==> config.mk <==
export PLATFORM = ihp-sg13g2
export DESIGN_NAME = score_seg_display
export DESIGN_NICKNAME = d
export VERILOG_FILES = /design/src/rtl/score_seg_display.sv
export SDC_FILE = /design/constraint.sdc
export NUM_CORES = 1
export LEC_CHECK = 0
export ABC_AREA = 0
export BUFFER_PORTS_ARGS = -buffer_cell sg13g2_buf_2
export CORE_MARGIN = 20
export CORE_UTILIZATION = 65
export DETAILED_ROUTE_END_ITERATION = 8
export HOLD_SLACK_MARGIN = 0.08
export PLACE_DENSITY = 0.87
export SKIP_CTS_REPAIR_TIMING = 1
export SYNTH_ARGS = -nofsm -noshare
export SYNTH_HDL_FRONTEND = slang
export SYNTH_SLANG_ARGS = --single-unit
==> constraint.sdc <==
create_clock -name clk -period 4.6 [get_ports clk]
set_input_delay 0.69 -clock clk [delete_from_list [all_inputs] [get_ports clk]]
set_output_delay 0.69 -clock clk [all_outputs]
set_load 0.02 [all_outputs]
==> src/rtl/score_seg_display.sv <==
// score_seg_display: binary score to BCD plus a
// multiplexed common-anode seven-segment driver.
module score_seg_display #(
    parameter int REFRESH_CYCLES = 50000,
    parameter int BLINK_CYCLES   = 25000000
) (
    input  logic       clk,
    input  logic       rst,
    input  logic [7:0] score,
    input  logic       game_complete,
    output logic [3:0] bcd_hundreds,
    output logic [3:0] bcd_tens,
    output logic [3:0] bcd_ones,
    output logic       bcd_valid,
    output logic       conv_busy,
    output logic [6:0] seg,
    output logic [3:0] an
);

    localparam int RW = (REFRESH_CYCLES > 2) ? $clog2(REFRESH_CYCLES) : 1;
    localparam int BW = (BLINK_CYCLES > 2) ? $clog2(BLINK_CYCLES) : 1;

    localparam logic [RW-1:0] REF_LAST = RW'(REFRESH_CYCLES - 1);
    localparam logic [BW-1:0] BLK_LAST = BW'(BLINK_CYCLES - 1);

    localparam logic [6:0] SEG_BLANK = 7'h7F;
    localparam logic [6:0] SEG_DONE  = 7'h21;

    typedef enum logic [1:0] {
        IDLE,
        ADJ,
        SHIFT,
        DONE
    } conv_state_t;

    conv_state_t state_q, state_nxt;

    logic [7:0]  bin_q, bin_nxt;
    logic [11:0] scratch_q, scratch_nxt;
    logic [3:0]  iter_q, iter_nxt;
    logic [7:0]  last_q, last_nxt;
    logic        pending_q, pending_nxt;
    logic [3:0]  hun_q, hun_nxt;
    logic [3:0]  ten_q, ten_nxt;
    logic [3:0]  one_q, one_nxt;
    logic        valid_q, valid_nxt;

    logic          gc_q;
    logic [BW-1:0] blink_cnt_q, blink_cnt_nxt;
    logic          blink_on_q, blink_on_nxt;
    logic [RW-1:0] ref_cnt_q, ref_cnt_nxt;
    logic [1:0]    idx_q, idx_nxt;
    logic [6:0]    seg_q, seg_nxt;
    logic [3:0]    an_q, an_nxt;

    function automatic logic [3:0] adj3(input logic [3:0] d);
        return (d >= 4'd5) ? d + 4'd3 : d;
    endfunction

    function automatic logic [6:0] seg_code(input logic [3:0] d);
        logic [6:0] g;
        case (d)
            4'd0:    g = 7'h40;
            4'd1:    g = 7'h79;
            4'd2:    g = 7'h24;
            4'd3:    g = 7'h30;
            4'd4:    g = 7'h19;
            4'd5:    g = 7'h12;
            4'd6:    g = 7'h02;
            4'd7:    g = 7'h78;
            4'd8:    g = 7'h00;
            4'd9:    g = 7'h10;
            default: g = SEG_BLANK;
        endcase
        return g;
    endfunction

    // Converter state and datapath registers.
    always_ff @(posedge clk or posedge rst) begin
        if (rst) begin
            state_q   <= IDLE;
            bin_q     <= '0;
            scratch_q <= '0;
            iter_q    <= '0;
            last_q    <= '0;
            pending_q <= 1'b1;
            hun_q     <= '0;
            ten_q     <= '0;
            one_q     <= '0;
            valid_q   <= 1'b0;
        end else begin
            state_q   <= state_nxt;
            bin_q     <= bin_nxt;
            scratch_q <= scratch_nxt;
            iter_q    <= iter_nxt;
            last_q    <= last_nxt;
            pending_q <= pending_nxt;
            hun_q     <= hun_nxt;
            ten_q     <= ten_nxt;
            one_q     <= one_nxt;
            valid_q   <= valid_nxt;
        end
    end

    // Double-dabble sequencing: one add-3 pass and one shift per bit.
    always_comb begin
        state_nxt   = state_q;
        bin_nxt     = bin_q;
        scratch_nxt = scratch_q;
        iter_nxt    = iter_q;
        last_nxt    = last_q;
        pending_nxt = pending_q;
        hun_nxt     = hun_q;
        ten_nxt     = ten_q;
        one_nxt     = one_q;
        valid_nxt   = valid_q;
        unique case (state_q)
            IDLE: begin
                if (pending_q || (score != last_q)) begin
                    bin_nxt     = score;
                    last_nxt    = score;
                    scratch_nxt = '0;
                    iter_nxt    = '0;
                    pending_nxt = 1'b0;
                    state_nxt   = ADJ;
                end
            end
            ADJ: begin
                scratch_nxt = {adj3(scratch_q[11:8]),
                               adj3(scratch_q[7:4]),
                               adj3(scratch_q[3:0])};
                state_nxt   = SHIFT;
            end
            SHIFT: begin
                {scratch_nxt, bin_nxt} = {scratch_q, bin_q} << 1;
                iter_nxt  = iter_q + 4'd1;
                state_nxt = (iter_q == 4'd7) ? DONE : ADJ;
            end
            DONE: begin
                hun_nxt   = scratch_q[11:8];
                ten_nxt   = scratch_q[7:4];
                one_nxt   = scratch_q[3:0];
                valid_nxt = 1'b1;
                state_nxt = IDLE;
            end
            default: state_nxt = IDLE;
        endcase
    end

    // Display timing: refresh scan, blink phase, registered seg/an.
    always_ff @(posedge clk or posedge rst) begin
        if (rst) begin
            gc_q        <= 1'b0;
            blink_cnt_q <= '0;
            blink_on_q  <= 1'b1;
            ref_cnt_q   <= '0;
            idx_q       <= '0;
            seg_q       <= SEG_BLANK;
            an_q        <= 4'b1110;
        end else begin
            gc_q        <= game_complete;
            blink_cnt_q <= blink_cnt_nxt;
            blink_on_q  <= blink_on_nxt;
            ref_cnt_q   <= ref_cnt_nxt;
            idx_q       <= idx_nxt;
            seg_q       <= seg_nxt;
            an_q        <= an_nxt;
        end
    end

    // Next scan slot and glyph, so seg and an always switch together.
    always_comb begin
        ref_cnt_nxt   = ref_cnt_q + RW'(1);
        idx_nxt       = idx_q;
        blink_cnt_nxt = blink_cnt_q;
        blink_on_nxt  = blink_on_q;
        seg_nxt       = SEG_BLANK;
        an_nxt        = 4'b1110;

        if (ref_cnt_q == REF_LAST) begin
            ref_cnt_nxt = '0;
            idx_nxt     = idx_q + 2'd1;
        end

        if (!game_complete) begin
            blink_cnt_nxt = '0;
            blink_on_nxt  = 1'b1;
        end else if (!gc_q) begin
            blink_cnt_nxt = '0;
            blink_on_nxt  = 1'b1;
        end else if (blink_cnt_q == BLK_LAST) begin
            blink_cnt_nxt = '0;
            blink_on_nxt  = ~blink_on_q;
        end else begin
            blink_cnt_nxt = blink_cnt_q + BW'(1);
        end

        unique case (idx_nxt)
            2'd0: begin
                an_nxt  = 4'b1110;
                seg_nxt = seg_code(one_q);
            end
            2'd1: begin
                an_nxt = 4'b1101;
                if ((hun_q != 4'd0) || (ten_q != 4'd0))
                    seg_nxt = seg_code(ten_q);
            end
            2'd2: begin
                an_nxt = 4'b1011;
                if (hun_q != 4'd0)
                    seg_nxt = seg_code(hun_q);
            end
            2'd3: begin
                an_nxt = 4'b0111;
                if (game_complete)
                    seg_nxt = SEG_DONE;
            end
            default: an_nxt = 4'b1110;
        endcase

        if (!valid_q || !blink_on_nxt)
            seg_nxt = SEG_BLANK;
    end

    assign bcd_hundreds = hun_q;
    assign bcd_tens     = ten_q;
    assign bcd_ones     = one_q;
    assign bcd_valid    = valid_q;
    assign conv_busy    = (state_q != IDLE);
    assign seg          = seg_q;
    assign an           = an_q;

endmodule
==> summary.txt, run 1 <==
Outcome: finished, violations left
Failing checks: max-fanout violations
Final setup TNS: 0 ns
GRT Util Overall: 8.40%
Pins over their fanout limit: 1
Worst vdd ir: 0.00468 V
NumNets Final: 720
CP Data Required Time: 4.80 ns
Area post-placement: 10,600 µm²
Starting density of the core: 68.1%
Final cell count without fillers: 715
Slew @ Worst Pin: 0.433 ns
Cell area after layout: 11,100 µm²
Hold slack: 0.287 ns
Clk pin slew, worst setup/hold paths: 0.04 ns
Worst hold path class: register to register
GR Overflow Total: 0
Pleak: 0.317 µW
Setup Skew: 0.00393 ns
Post-synthesis register bit count: 104
Die width: 166 µm
Placed insts: 690
Worst r2r path cells: 8
Worst setup margin: 2.61 ns
Final min period: 1.99 ns
Area of the multi-input gates: 4650 µm²
Synthesized area: 10,400 µm²
Min-delay src: ref_cnt_q[3]$_DFF_PP0_
Pre-Repair DR Iteration Count: 4
Critical Path Source Type: input pin
Antenna violations before repair: 0
Power per cell area: 255 nW/µm²
Tap cells: 0
# fillers: 711
Vias in the first global route: 4,581
Worst setup EP type: register
Iter 0 DRT Violations: 404
Slew HR: 82.7%
Bufs on Longest Clock Path: 2
Drt wl/cell: 23.8 µm
FF+latch area: 5090 µm²
Post-synthesis cell count: 654
Total core area: 15,200 µm²
Max-Cap Viols: 0
CP startpoint: score[2]
Synth cell types: 30
CTS tree: built
Die Y: 166 µm
Worst Hold End: ref_cnt_q[3]$_DFF_PP0_
DRC viols: 0
First-pass GRT wire length: 27,900 µm
Post-DP HPWL: 13,100 µm
Number of port buffers: 35
Sequential area share after synthesis: 49.2%
Die area: 27,600 µm²
Area Growth Syn to Fin: 6.73%
Critical path type: input pin to register
Fmax: 502 MHz
Vias per inst: 6.74
Setup violators final: 0
WP data arrival: 2.20 ns
CP max FO: 8
Placer Congestion: 0.504
Diodes inserted: 0
Unrepaired setup endpoints after global routing: false
Final ANT Viol Nets: 0
Root Buffer: buf_4
Maximum number of pins on one net before global-route repair: 17
Row count: 32
Drt total wl: 17,000 µm
Via count: 4,817
Worst slack at placement: 2.30 ns
Most frequent cells in the layout: dfrbpq_1, nor2_1, nand2_1
# clock sinks: 104
Share of cells above drive strength 1: 7.69%
Flop2flop setup slack: 2.83 ns
Hold depth: 1
Yosys warns: 1
Synth Net Count: 665
Htree depth: 4
Post-Syn Area per Cell: 15.8 µm²
Slew Limit Fails: 0
Latest clock arrival within the worst-skew pair: 0.34 ns
Fin crit share: 43.3%
IO Count: 36
CTS buffer count: 17
Reg2reg end: bin_q[2]$_DFFE_PP0P_
RR Startpoint: last_q[0]$_DFFE_PP0P_
Commonest non-fill, non-tap cell in the layout: dfrbpq_1
Final hold vios: 0
## per-layer routing
| metal | track usage, % | wire (µm) |
|---|---|---|
| Metal2 | 23.1 | 9220 |
| Metal5 | 0 | 29 |
| Metal3 | 11.5 | 6640 |
| Metal4 | 0.405 | 1090 |
## how the worst max path moves through the flow
stage | endpoint | slack [ns] | depth (start not counted)
finish | bin_q[2]$_DFFE_PP0P_ | 2.61 | 9
global route | bin_q[2]$_DFFE_PP0P_ | 2.45 | 9
CTS | conv_busy | 2.59 | 3
detailed placement | bin_q[2]$_DFFE_PP0P_ | 2.30 | 9
global placement | bin_q[3]$_DFFE_PP0P_ | 2.44 | 9
floorplan | an[0]$_DFF_PP0_ | 1.91 | 1
## worst max-delay path, stage by stage
cell	delay [ns]
buf_2	0.07
xor2_1	0.10
nor4_1	0.22
nand4_1	0.24
o21ai_1	0.35
buf_1	0.23
buf_1	0.15
nand2_1	0.08
o21ai_1	0.05
## sequential cells by signal, indices dropped and copies added (netlist names)
register      count
pending_q         1
bcd_valid         1
iter_q            4
idx_q             2
bcd_hundreds      4
blink_on_q        1
gc_q              1
bin_q             8
last_q            8
scratch_q        12
bcd_tens          4
bcd_ones          4
blink_cnt_q      25
seg               7
an                4
ref_cnt_q        16
state_q           2
## area by class of cell
type                            count  area share [%]
Clock buffer                       17            3.55
Clock inverter                      8           0.394
Inverter                           39            1.97
Multi-Input combinational cell    465            42.0
Sequential cell                   104            46.1
Timing Repair Buffer               82            5.96
## cell families (layout without fill, tap and decap cells)
kind of cell           Yosys count  in the layout  synth area share [%]
AND/OR/NAND/NOR                281            281                  23.5
AO/OA/AOI/OAI                  114            114                  10.9
flip-flops                     104            104                  49.2
buffers and inverters           85            146                  5.94
XOR/XNOR                        51             51                  7.15
multiplexers                    19             19                  3.33
## cells in the mapped netlist
cell type	instances	share of area, %
buf_8	3	0.68
inv_1	38	2.0
or2_1	6	0.53
nor3_1	19	1.7
a221oi_1	5	0.70
dfrbpq_1	104	49
a22oi_1	15	1.6
nand3b_1	2	0.25
nor2_2	1	0.11
xor2_1	32	4.5
a21oi_1	29	2.5
buf_1	35	2.5
and2_1	10	0.88
a21o_1	10	1.2
or4_1	1	0.14
nand2b_1	6	0.53
nand4_1	13	1.4
and3_1	5	0.61
o21ai_1	55	4.8
buf_2	8	0.70
nand2_1	67	4.7
nor4_1	7	0.74
nor3_2	1	0.16
nor2b_1	20	1.8
inv_4	1	0.11
and4_1	11	1.5
nand3_1	42	3.7
xnor2_1	19	2.7
nor2_1	70	4.9
mux2_1	19	3.3
## metrics by stage
step           utilization (%)  power (µW)
2_1_floorplan                -        2150
3_3_place_gp              69.8        2300
3_5_place_dp              69.8        2340
4_1_cts                   72.7        2830
5_1_grt                   72.7        2960
6_report                  72.7        2820
## report_power, final
part           switching, µW  total [µW]  internal (µW)
Sequential               114        1600           1490
Combinational            421         735            314
Clock                    219         487            268
Total                    754        2820           2070
(Power assumes the default switching activity.)
==> run 2: changes to the inputs <==
- CORE_UTILIZATION: 65 -> 61
- PLACE_DENSITY: 0.87 -> 0.83
- clock period: 4.6 -> 1.9 ns (I/O delays scaled with it)
==> summary.txt, run 2 (same netlist as run 1, synthesis figures left out) <==
Slew HR: 83.2%
WP data arrival: 1.94 ns
Flop2flop setup slack: 0.18 ns
Via count: 4,779
Reg with most FFs: blink_cnt_q
Clk pin slew, worst setup/hold paths: 0.04 ns
Slew Limit Fails: 0
Outcome: finished, violations left
Max-Cap Viols: 0
CP Data Required Time: 2.12 ns
Share of cells above drive strength 1: 7.72%
Setup violators final: 0
Area Growth Syn to Fin: 7.53%
Drt wl/cell: 23.5 µm
Bufs on Longest Clock Path: 2
Diodes inserted: 0
Worst Path Buf+Inv: 2
Unrepaired setup endpoints after global routing: false
Power per cell area: 614 nW/µm²
GRT Util Overall: 8.10%
Iter 0 DRT Violations: 395
IO Count: 36
Pre-Repair DR Iteration Count: 5
Commonest non-fill, non-tap cell in the layout: dfrbpq_1
Biggest regs: blink_cnt_q x25, ref_cnt_q x16, scratch_q x12
GR Overflow Total: 0
Worst path slowest cell: and4_1
Post-DP HPWL: 13,300 µm
# fillers: 781
Root Buffer: buf_4
NumNets Final: 730
Max reg flops: 25
Htree depth: 4
Pleak: 0.374 µW
Final min period: 1.72 ns
CTS buffer count: 17
CP max FO: 8
Fmax: 580 MHz
Tap cells: 0
Final setup TNS: 0 ns
CTS tree: built
Latest clock arrival within the worst-skew pair: 0.33 ns
Die Y: 170 µm
Number of port buffers: 35
Failing checks: max-fanout violations
Starting density of the core: 63.8%
Total core area: 16,200 µm²
Most frequent cells in the layout: dfrbpq_1, nor2_1, nand2_1
Critical Path Source Type: register
Vias in the first global route: 4,550
Vias per inst: 6.59
Fin crit share: 90.7%
Worst setup EP type: register
# clock sinks: 104
Worst vdd ir: 0.00661 V
Die area: 29,000 µm²
Drt total wl: 17,000 µm
Antenna violations before repair: 0
Critical-path cell list: and4_1, nand4_1, nor2_2, buf_1, buf_1, nand3_1, and4_1, and4_1
Pins over their fanout limit: 1
Maximum number of pins on one net before global-route repair: 17
First-pass GRT wire length: 27,900 µm
Final hold vios: 0
Worst path max stage delay: 0.25 ns
Worst hold path class: input pin to register
Slew @ Worst Pin: 0.422 ns
CP most frequent cell: and4_1
Top delay family on crit path: simple AND/OR/NAND/NOR gates
DRC viols: 0
Setup Skew: 0.00501 ns
Placer Congestion: 0.494
Die width: 170 µm
Hold slack: 0.160 ns
Critical path type: register to register
Final ANT Viol Nets: 0
Row count: 33
run 2: changes by cell type in the layout (fill, tap and decap cells not counted):
cell | previous run | this run
dlygate4sd3_1 | 0 | 1
buf_1 | 47 | 56
inv_2 | 0 | 1
inv_1 | 46 | 45
run 2: path summary, 6_finish.rpt:
kind                                                   to              startpoint  depth (start not counted)
worst max-delay path                     seg[0]$_DFF_PP1_  ref_cnt_q[0]$_DFF_PP0_                          8
worst min-delay path                 bin_q[0]$_DFFE_PP0P_                score[0]                          3
worst max register to register           seg[0]$_DFF_PP1_  ref_cnt_q[0]$_DFF_PP0_                          8
worst min register to register       bin_q[7]$_DFFE_PP0P_    bin_q[7]$_DFFE_PP0P_                          2
max in group asynchronous       blink_cnt_q[22]$_DFF_PP0_                     rst                          4
min in group asynchronous            bin_q[3]$_DFFE_PP0P_                     rst                          3
run 2: cell type report:
cell class / instances / area (µm²) / area share [%]
Sequential cell: 104 / 5090 / 45.7
Clock buffer: 17 / 392 / 3.52
Inverter: 39 / 220 / 1.97
Multi-Input combinational cell: 465 / 4650 / 41.7
Timing Repair Buffer: 92 / 740 / 6.65
Clock inverter: 8 / 43.5 / 0.391
run 2: per-layer routing:
| layer | GRT usage (%) | routed length [µm] |
|---|---|---|
| Metal5 | 0 | 4 |
| Metal4 | 0 | 724 |
| Metal3 | 11.1 | 6570 |
| Metal2 | 22.7 | 9710 |
run 2: power breakdown:
part | total (µW) | switching (µW) | internal (µW)
registers | 3880 | 281 | 3600
clock network | 1170 | 520 | 648
logic | 1780 | 1020 | 764
run 2: per-stage QoR:
step	utilization [%]	area [µm²]	worst slack, ns	instances	power, µW
floorplan	-	10400	0.478	654	5190
global placement	65.9	10700	0.318	699	5570
detailed placement	65.9	10700	0.208	699	5680
CTS	68.5	11100	0.214	724	6840
global route	68.6	11100	0.0466	725	7170
finish	68.6	11100	0.176	725	6830
run 2: worst register-to-register path: cells and delay by family, from the launching register on:
kind	cells	stage delay [ns]
buffers and inverters	2	0.36
DFF	1	0.24
and+or+nand+nor	6	1.01
==> run 3: changes to the inputs <==
--- a/config.mk
+++ b/config.mk
@@ -9,3 +9,2 @@
 export BUFFER_PORTS_ARGS = -buffer_cell sg13g2_buf_2
-export CORE_MARGIN = 20
 export CORE_UTILIZATION = 61
==> constraint.sdc (replaced) <==
create_clock -name clk -period 1.9 [get_ports clk]
set_input_delay 0.19 -clock clk [delete_from_list [all_inputs] [get_ports clk]]
set_output_delay 0.19 -clock clk [all_outputs]
set_load 0.02 [all_outputs]
==> summary.txt, run 3 (same netlist as run 1, synthesis figures left out) <==
Outcome: finished, violations left
Failing checks: max-fanout violations
Post-DP HPWL: 13,200 µm
Starting density of the core: 62.2%
First-pass GRT wire length: 27,700 µm
Final ANT Viol Nets: 0
Worst hold path class: input pin to async pin
Pins over their fanout limit: 1
Worst path max stage delay: 0.36 ns
Latest clock arrival within the worst-skew pair: 0.34 ns
Max-Cap Viols: 0
Slew @ Worst Pin: 0.417 ns
Antenna violations before repair: 0
Diodes inserted: 0
Final min period: 1.69 ns
Switching power of the nets: 1800 µW
Die Y: 165 µm
CP Data Required Time: 2.11 ns
Bufs on Longest Clock Path: 2
WP data arrival: 1.89 ns
Slew Limit Fails: 0
Setup Skew: 0.00619 ns
Setup violators final: 0
Placer Congestion: 0.486
Slew HR: 83.4%
Drt wl/cell: 23.2 µm
Number of port buffers: 35
Die area: 27,300 µm²
GRT Util Overall: 8.62%
Most frequent cells in the layout: dfrbpq_1, nor2_1, nand2_1
Pleak: 0.404 µW
Htree depth: 4
NumNets Final: 738
Tap cells: 0
CP max FO: 8
Commonest non-fill, non-tap cell in the layout: dfrbpq_1
Power per cell area: 605 nW/µm²
Worst vdd ir: 0.0104 V
Sequential Power Share: 56.9%
CTS tree: built
Root Buffer: buf_4
Final hold vios: 0
Total core area: 16,700 µm²
Maximum number of pins on one net before global-route repair: 17
Gate power share: 26.1%
Vias per inst: 6.48
Sw Share: 26.3%
RR Startpoint: blink_cnt_q[0]$_DFF_PP0_
CTS buffer count: 17
Reg2reg end: seg[4]$_DFF_PP1_
Vias in the first global route: 4,609
Biggest regs: blink_cnt_q x25, ref_cnt_q x16, scratch_q x12
Die width: 165 µm
Final Core Density: 67.7%
Unrepaired setup endpoints after global routing: false
Fin crit share: 88.9%
Placed insts: 699
Critical path type: input pin to register
Final setup TNS: 0 ns
Worst path slowest cell: dlygate4sd3_1
Worst r2r path cells: 6
Drt total wl: 17,000 µm
Reg with most FFs: blink_cnt_q
Share of cells above drive strength 1: 7.78%
Worst setup EP type: register
IO Count: 36
Iter 0 DRT Violations: 349
DRC viols: 0
Pre-Repair DR Iteration Count: 5
GR Overflow Total: 0
Final cell count without fillers: 733
Max reg flops: 25
Worst setup margin: 0.211 ns
# clock sinks: 104
Clk pwr share: 17.0%
Worst slack at placement: 0.276 ns
Area Growth Syn to Fin: 8.81%
Critical-path cell list: dlygate4sd3_1, buf_2, xor2_1, nor4_1, nand4_1, o21ai_1, buf_2, buf_1, nand2_1, o21ai_1
Fmax: 592 MHz
Via count: 4,750
Critical Path Source Type: input pin
Clk pin slew, worst setup/hold paths: 0.04 ns
Flop2flop setup slack: 0.24 ns
Row count: 34
Internal power: 5020 µW
[run 3: changes by cell type in the layout (fill, tap and decap cells not counted)]
cell,change
buf_1,-1
buf_2,+1
dlygate4sd3_1,+8
[run 3: layer usage]
layer   GRT usage, %  up-vias  share of wire [%]  wire length [µm]
Metal1             -     2445                  -                 -
Metal2          23.8     2154                 56              9590
Metal3          12.0      151                 40              6800
Metal4             0        0                3.6               605
Metal5             0        -                  0                 0
[run 3: through the flow]
stage	hold WS, ns	total power [µW]	instance area [µm²]
detailed placement	0.275	5670	10700
global placement	0.270	5560	10700
finish	0.258	6820	11300
global route	0.272	7160	11300
floorplan	0.222	5190	10400
CTS	-0.0437	6830	11100
[run 3: worst max-delay path, delay by kind of cell]
| kind | cells | cell delay [ns] |
|---|---|---|
| AOI/OAI and AO/OA | 2 | 0.27 |
| xor gates and xnor gates | 1 | 0.10 |
| and+or+nand+nor | 3 | 0.52 |
| buffers and inverters | 4 | 0.79 |
[run 3: final cells by class]
class,count,area [µm²]
Fill cell,780,5390
Clock inverter,8,43.5
Multi-Input combinational cell,465,4650
Clock buffer,17,392
Timing Repair Buffer,100,873
Inverter,39,220
Sequential cell,104,5090
[run 3: power groups by stage]
| stage | Combinational, µW | Sequential [µW] | Clock, µW |
|---|---|---|---|
| after global routing | 1960 | 3920 | 1270 |
| after global placement | 1680 | 3880 | 0 |
| after CTS | 1760 | 3880 | 1190 |
| after detailed placement | 1760 | 3910 | 0 |
| final | 1780 | 3880 | 1160 |
| after floorplan | 1370 | 3820 | 0 |
[run 3: worst max-delay path by stage]
stage	startpoint	slack, ns	cells after the start	to
2_1_floorplan	ref_cnt_q[1]$_DFF_PP0_	0.48	9	seg[3]$_DFF_PP1_
3_3_place_gp	ref_cnt_q[0]$_DFF_PP0_	0.36	8	seg[0]$_DFF_PP1_
3_5_place_dp	score[2]	0.28	9	bin_q[3]$_DFFE_PP0P_
4_1_cts	blink_cnt_q[0]$_DFF_PP0_	0.28	6	seg[4]$_DFF_PP1_
5_1_grt	blink_cnt_q[0]$_DFF_PP0_	0.09	6	seg[4]$_DFF_PP1_
6_report	score[2]	0.21	10	bin_q[3]$_DFFE_PP0P_
